[src/rtl/sram_arbiter.sv]
// Shares one SRAM between the fi2-high cart bus and the fi2-low uc byte port.
// Latency: cart 3 clk sync/decode + CYCLE_LEN access; uc starts 3 clk after fi2 fall. Backpressure: uc via 4-phase req/ack, cart deferred once.
`timescale 1ns/1ps
module sram_arbiter #(
    parameter int ADDR_W    = 15,
    parameter int DATA_W    = 8,
    parameter int CYCLE_LEN = 4
) (
    input  logic              clk,
    input  logic              reset_n,
    input  logic              fi2,
    input  logic              cart_rd_req,
    input  logic              cart_wr_req,
    input  logic [ADDR_W-1:0] cart_addr,
    input  logic [DATA_W-1:0] cart_wdata,
    output logic [DATA_W-1:0] cart_rdata,
    output logic              cart_done,
    input  logic              uc_req,
    input  logic              uc_we,
    input  logic [ADDR_W-1:0] uc_addr,
    input  logic [DATA_W-1:0] uc_wdata,
    output logic [DATA_W-1:0] uc_rdata,
    output logic              uc_ack,
    output logic [ADDR_W-1:0] ram_addr,
    output logic [DATA_W-1:0] ram_dout,
    output logic              ram_drive,
    input  logic [DATA_W-1:0] ram_din,
    output logic              ram_oe_n,
    output logic              ram_we_n,
    output logic              overlap_err
);
    localparam int PW = (CYCLE_LEN > 4) ? 3 : 2;
    localparam logic [PW-1:0] LAST    = PW'(CYCLE_LEN - 1);
    localparam logic [PW-1:0] RD_LAT  = PW'(CYCLE_LEN - 2);

    typedef enum logic [2:0] {S_IDLE, S_CART_RD, S_CART_WR, S_UC_RD, S_UC_WR} state_t;

    state_t            r_state;
    logic [PW-1:0]     r_phase;
    logic              r_fi2_s1, r_fi2_s2, r_fi2_h;
    logic              r_cart_pending, r_pending_we;
    logic [ADDR_W-1:0] r_pend_addr;
    logic [DATA_W-1:0] r_pend_wdata;

    logic          w_rise, w_fall, w_cart_req, w_uc_busy, w_is_wr, w_is_cart;
    logic [PW-1:0] w_phase_nxt;

    assign w_rise      = r_fi2_s2 & ~r_fi2_h;
    assign w_fall      = ~r_fi2_s2 & r_fi2_h;
    assign w_cart_req  = cart_rd_req | cart_wr_req;
    assign w_uc_busy   = (r_state == S_UC_RD) || (r_state == S_UC_WR);
    assign w_is_wr     = (r_state == S_CART_WR) || (r_state == S_UC_WR);
    assign w_is_cart   = (r_state == S_CART_RD) || (r_state == S_CART_WR);
    assign w_phase_nxt = r_phase + 1'b1;

    always_ff @(posedge clk or negedge reset_n) begin
        if (!reset_n) begin
            r_state        <= S_IDLE;
            r_phase        <= '0;
            r_fi2_s1       <= 1'b0;
            r_fi2_s2       <= 1'b0;
            r_fi2_h        <= 1'b0;
            r_cart_pending <= 1'b0;
            r_pending_we   <= 1'b0;
            r_pend_addr    <= '0;
            r_pend_wdata   <= '0;
            ram_oe_n       <= 1'b1;
            ram_we_n       <= 1'b1;
            ram_drive      <= 1'b0;
            ram_addr       <= '0;
            ram_dout       <= '0;
            uc_ack         <= 1'b0;
            cart_done      <= 1'b0;
            overlap_err    <= 1'b0;
            cart_rdata     <= '0;
            uc_rdata       <= '0;
        end else begin
            r_fi2_s1  <= fi2;
            r_fi2_s2  <= r_fi2_s1;
            r_fi2_h   <= r_fi2_s2;
            cart_done <= 1'b0;
            if (uc_ack && !uc_req)
                uc_ack <= 1'b0;

            if (r_state == S_IDLE) begin
                r_phase <= '0;
                if (w_rise && cart_wr_req) begin
                    r_state   <= S_CART_WR;
                    ram_addr  <= cart_addr;
                    ram_dout  <= cart_wdata;
                    ram_drive <= 1'b1;
                end else if (w_rise && cart_rd_req) begin
                    r_state  <= S_CART_RD;
                    ram_addr <= cart_addr;
                    ram_oe_n <= 1'b0;
                end else if (r_cart_pending) begin
                    r_cart_pending <= 1'b0;
                    ram_addr       <= r_pend_addr;
                    if (r_pending_we) begin
                        r_state   <= S_CART_WR;
                        ram_dout  <= r_pend_wdata;
                        ram_drive <= 1'b1;
                    end else begin
                        r_state  <= S_CART_RD;
                        ram_oe_n <= 1'b0;
                    end
                end else if (w_fall && uc_req && !uc_ack) begin
                    ram_addr <= uc_addr;
                    if (uc_we) begin
                        r_state   <= S_UC_WR;
                        ram_dout  <= uc_wdata;
                        ram_drive <= 1'b1;
                    end else begin
                        r_state  <= S_UC_RD;
                        ram_oe_n <= 1'b0;
                    end
                end
            end else begin
                // A cart edge during a uc access is deferred, not dropped.
                if (w_rise && w_cart_req && w_uc_busy) begin
                    r_cart_pending <= 1'b1;
                    r_pending_we   <= cart_wr_req;
                    r_pend_addr    <= cart_addr;
                    r_pend_wdata   <= cart_wdata;
                    overlap_err    <= 1'b1;
                end
                if (r_phase == LAST) begin
                    r_state   <= S_IDLE;
                    r_phase   <= '0;
                    ram_oe_n  <= 1'b1;
                    ram_we_n  <= 1'b1;
                    ram_drive <= 1'b0;
                end else begin
                    r_phase <= w_phase_nxt;
                    if (w_is_wr)
                        ram_we_n <= (w_phase_nxt == LAST);
                    if (!w_is_wr && r_phase == RD_LAT) begin
                        if (w_is_cart)
                            cart_rdata <= ram_din;
                        else
                            uc_rdata <= ram_din;
                    end
                    if (w_phase_nxt == LAST) begin
                        if (w_is_cart)
                            cart_done <= 1'b1;
                        else
                            uc_ack <= 1'b1;
                    end
                end
            end
        end
    end
endmodule

[config.mk]
export PLATFORM = ihp-sg13g2
export DESIGN_NAME = sram_arbiter
export DESIGN_NICKNAME = d
export VERILOG_FILES = /design/src/rtl/sram_arbiter.sv
export SDC_FILE = /design/constraint.sdc
export NUM_CORES = 1
export LEC_CHECK = 0
export BUFFER_PORTS_ARGS = -buffer_cell sg13g2_buf_2
export CAP_MARGIN = 25
export CORE_MARGIN = 24
export CORE_UTILIZATION = 53
export DETAILED_ROUTE_END_ITERATION = 8
export PLACE_DENSITY = 0.84
export SYNTH_ARGS = -nofsm -noshare
export SYNTH_HDL_FRONTEND = slang
export SYNTH_SLANG_ARGS = --single-unit
[constraint.sdc]
create_clock -name clk -period 1.5 [get_ports clk]
set_input_delay 0.225 -clock clk [delete_from_list [all_inputs] [get_ports clk]]
set_output_delay 0.225 -clock clk [all_outputs]
set_load 0.02 [all_outputs]
* Word-level counts from Yosys, hierarchy flattened
Index checks and enable logic that the tools add are counted.
** Cells by class
- Muxes and demuxes :: 51
- Order comparisons :: 0
- Div/mod/pow operators :: 0
- $mul :: 0
- Equal/unequal tests :: 19
- Bitwise logic cells :: 8
- Reductions and logical operators :: 31
- $add $sub $neg :: 1
- Shifts and indexed selects :: 0
** Operator list (number)
- two-way mux 15 bit :: 4
- two-way mux 8 bit :: 6
- two-way mux 1 bit :: 31
- two-way mux 3 bit :: 7
- != test 4 x 3 -> 1 bit (second input constant) :: 4
- AND reduction 5 bit :: 3
- logical AND 1 bit :: 8
- != test 4 x 2 -> 1 bit (second input constant) :: 2
- AND reduction 2 bit :: 4
- AND reduction 4 bit :: 2
- equality test 2 bit (second input constant) :: 3
- equality test 3 x 2 -> 1 bit (second input constant) :: 2
- two-way mux 2 bit :: 3
- != test 2 bit (second input constant) :: 3
- nonzero test 2 bit :: 3
- nonzero test 3 bit :: 2
- != test 5 x 2 -> 1 bit (second input constant) :: 1
- inverter 1 bit :: 5
- nonzero test 4 bit :: 1
- equality test 3 x 1 -> 1 bit (second input constant) :: 1
- equality test 3 bit (second input constant) :: 1
- logical NOT 1 bit :: 3
- logical NOT 3 bit :: 1
- logical OR 1 bit :: 3
- other kinds (6) :: 7
** Storage, ports and cells
- Bits in read-only memories :: 0
- Bits in registers :: 78
- Output and inout port bits :: 45
- Bits in writable memories :: 0
- Logic and storage cells :: 129
- Input bits :: 61
- Memories :: 0
- Latch bits :: 0

* Logic depth before layout (Yosys ltp)
- Word-level depth :: 9
- Depth in mapped cells :: 7
- Depth with buffers taken out :: 4

* Worst setup path after synthesis
Ideal clock, no wire load.
- Kind :: input to register
- Start point :: input cart_rd_req
- End point :: register ram_addr[10]
- Arrival time :: 0.954 ns
- Slack :: 0.424 ns
- Library setup time :: 0.122 ns
- Cell stages on the path :: 5
- Path buffers :: 1
- Data required time :: 1.378 ns
- Cells stage by stage :: or2_1 > nand2_2 > buf_1 > mux2_1 > mux2_1
** On the way
- Cells in the longest elaborated chain, start to end :: 3
- Elaborated cells between the ends (all ways) :: 5
- Classes of those cells :: 2 x mux; 3 x reduce/logical
** Ends and longest elaborated chain
- start, declared :: RTL line 12 : input logic cart_rd_req,
- logical AND 1 bit * :: RTL line 92 : end else if (w_rise && cart_rd_req) begin
- nonzero test 4 bit (no source line) / two-way mux 15 bit (equally long branches)
- AND reduction 2 bit (no source line) / two-way mux 15 bit (equally long branches)
- end signal, assigned :: RTL line 89 : ram_addr <= cart_addr;
- end signal, assigned :: RTL line 94 : ram_addr <= cart_addr;
- end signal, assigned :: RTL line 98 : ram_addr <= r_pend_addr;
- end, declared :: RTL line 24 : output logic [ADDR_W-1:0] ram_addr,
Mark *: on every way between the ends. The rest lies on a longest branch, timed or not.
A chain may end at the register's enable or synchronous reset.

* Worst setup path after layout
- Start point :: register r_fi2_h
- End point :: register ram_addr[0]
** On the way
- Cells in the longest elaborated chain, start to end :: 5
- Elaborated cells between the ends (all ways) :: 11
- Classes of those cells :: 2 x mux; 3 x bitwise; 6 x reduce/logical
** Ends and longest elaborated chain
- start, declared :: RTL line 40 : logic r_fi2_s1, r_fi2_s2, r_fi2_h;
- start signal, assigned :: RTL line 80 : r_fi2_h <= r_fi2_s2;
- bitwise AND 1 bit / inverter 1 bit (equally long branches) :: RTL line 49, 48
- logical AND 1 bit / bitwise AND 1 bit (equally long branches) :: RTL line 107, 48
- logical AND 1 bit, on equally long branches :: RTL line 107, 87, 92
- nonzero test 4 bit (no source line) / two-way mux 15 bit (equally long branches)
- AND reduction 2 bit (no source line) / two-way mux 15 bit (equally long branches)
- end signal, assigned :: RTL line 94
- end signal, assigned :: RTL line 98
- end signal, assigned :: RTL line 108 : ram_addr <= uc_addr;
Several ways; a longest one is shown, not always the timed one.

==> results.toml <==
[finish]
fin_area_mm2 = 0.00814
stdcell_count = 436
diodes = 0
layout_common_cells = "109 x buf_2, 82 x mux2_1, 78 x dfrbpq_1"
nets = 497
seq_area_mm2 = 0.00382
multiInputGateArea_mm2 = 0.00259
final_common_cell = "buf_2"
fillCellCount = 523
syn_to_final_growth_pct = 22.2
final_core_util_pct = 68.7
drive_gt1_share_pct = 32.3

[sta]
slew_headroom_pct = 89.6
hold_viol_final = 0
min_period_ns = 1.31
fin_crit_sh_pct = 87.1
fanout_violations = 1
rsz0062_at_grt = "no"
fin_ws_ns = 0.193
fmax_ghz = 0.765
skew_ns = 0.00335
final-max-slew-violation-count = 0
whs_ns = 0.0600
finalSetupViolCount = 0
setup_tns_ns = 0
tightest_slew_ns = 0.260

[die]
fp.coreArea_mm2 = 0.0118
rows = 28
ios = 106
initial_core_util_pct = 56.2
dieArea_mm2 = 0.0256
die_h_um = 160
n_tap_cell = 0
die_w_um = 160

[synth]
synth_compound_area_share_pct = 6.30
ys_seq_area_share_pct = 57.4
synth.mux.area_fraction_pct = 24.2
synth_ff_type = "dfrbpq_1"
synth_fp_nets = 353
synthSimpleGateAreaFrac_pct = 8.21
synth_xor_area_share_pct = 0.218
ys_ff_latch = 78
synth.distinct_cells = 33
synth_area_mm2 = 0.00666
synth_cells = 292
yosysWarnings = 1
synth.avg_cell_area_um2 = 22.8
synth_comb_area_leader = "multiplexers"

[critical_path]
worstSetupEndpointType = "flip-flop"
cp.arrival_ns = 1.52
crit_path_start_kind = "flip-flop"
crit_end = "ram_addr[0]$_DFFE_PN0P_"
worstSetupPathType = "flip-flop to flip-flop"
r2r-start = "r_fi2_h$_DFF_PN0_"
startpoint = "r_fi2_h$_DFF_PN0_"
r2r-end = "ram_addr[0]$_DFFE_PN0P_"
r2r_slack_ns = 0.19
crit_required_ns = 1.71
cp_max_fo = 8
worst_r2r_path_depth = 5

[clock_tree]
cts.clk_slew.worst_paths_ns = 0.03
clock_sinks = 78
cts.path.max_buffers = 2
cts_tree = "built"
cts_buffers = 17
ctsHtreeMaxLevel = 4
cts_root_buf = "buf_4"
clk_latency_ns = 0.33
cts_setup_buffers = 0

[routing]
drc = 0
wl_per_cell_um = 32.1
via_per_inst = 6.33
vias = 2759
postRouteAntennaNets = 0
dr.pass1.iters = 4
drtIter0Drc = 184
wl_mm = 14.0

[power]
power_density_mw_per_mm2 = 998
fin_total_pwr_mw = 8.12
leakagePower_nw = 294
ir_drop_v = 0.0256

[placement]
dpl_cell_area_mm2 = 0.00772
place_congestion = 0.556
place_ws_ns = 0.169
portBuffers = 105
dp.cells = 416
hpwlAfterDp_mm = 11.1

[global_routing]
grt_usage_pct = 7.44
grt_pass1_vias = 2941
antenna_found_initial = 0
grt_max_degree = 17
grt_remaining_overflow = 0
grt_first_pass_wirelength_mm = 21.0

[outcome]
violations = "fanout limit"
status = "finished with violations"

[worst_hold_path]
min_path_type = "primary input to flip-flop"

[flow_run]
cap_viol_max_count = 0
repair_timing:
| item | CTS | global route |
|---|---|---|
| hold buffers | 1 | 0 |
| gates resized for setup | 0 | 0 |
| hold endpoints to repair | 1 | 0 |
per-layer routing:
layer	track usage [%]	up-vias	wire (um)
Metal5	0	-	3
Metal1	-	1388	-
Metal2	18.8	1295	7490
Metal4	0	2	298
Metal3	11.7	74	6200
cell type report:
cell class	instances	share of cell area [%]
sequential	78	47.0
multi-input combinational	185	31.8
timing repair buffer	141	15.4
clock buffer	17	4.82
inverter	13	0.870
clock inverter	2	0.134
power by group:
| group | switching [mW] | internal [mW] |
|---|---|---|
| sequential | 0.351 | 4.08 |
| clock | 0.522 | 0.807 |
| combinational | 1.12 | 1.24 |
| total | 1.99 | 6.12 |
registers in the layout, indices dropped and copies added (netlist names), 2 cells and up:
register and flops:
uc_rdata 8, r_phase 2, ram_dout 8, r_pend_wdata 8, cart_rdata 8, r_state 3, r_pend_addr 15, ram_addr 15
worst min path at each step:
stage                        from                 end  slack [ns]  cells past startpoint
6_report                   uc_req    uc_ack$_DFF_PN0_        0.06                      3
5_1_grt                    uc_req    uc_ack$_DFF_PN0_        0.04                      3
4_1_cts                    uc_req    uc_ack$_DFF_PN0_        0.05                      3
3_5_place_dp   r_fi2_s1$_DFF_PN0_  r_fi2_s2$_DFF_PN0_        0.19                      0
3_3_place_gp   r_fi2_s1$_DFF_PN0_  r_fi2_s2$_DFF_PN0_        0.18                      0
2_1_floorplan  r_fi2_s1$_DFF_PN0_  r_fi2_s2$_DFF_PN0_        0.18                      0
kinds of logic (layout without fill, tap and decap cells):
family                 after synthesis  in the layout
multiplexers                        88             88
AND/OR/NAND/NOR                     58             58
XOR/XNOR                             1              1
AO/OA/AOI/OAI                       38             38
flip-flops                          78             78
buffers and inverters               29            173
critical path, cell delays in order, from the launching register on:
cell,delay (ns)
dfrbpq_1,0.21
nor2b_1,0.19
a221oi_1,0.16
nor2_2,0.23
buf_4,0.20
mux2_2,0.19
cell usage after synthesis, types with 2 or more instances:
cell type / count / area [um2]
a21oi_1: 6 / 54.4
nand2_1: 8 / 58.1
nor2b_2: 2 / 25.4
o21ai_1: 17 / 154
buf_1: 6 / 43.5
mux2_1: 82 / 1490
nand3b_1: 3 / 38.1
buf_4: 5 / 72.6
a21o_1: 2 / 25.4
nor2_1: 13 / 94.3
and4_1: 2 / 29.0
or3_1: 2 / 25.4
inv_1: 13 / 70.8
dfrbpq_1: 78 / 3820
a21oi_2: 2 / 29.0
buf_2: 4 / 36.3
nand2b_1: 14 / 127
nand3_1: 3 / 27.2
or2_1: 2 / 18.1
a221oi_1: 10 / 145
mux2_2: 6 / 120
(Power assumes the default switching activity.)
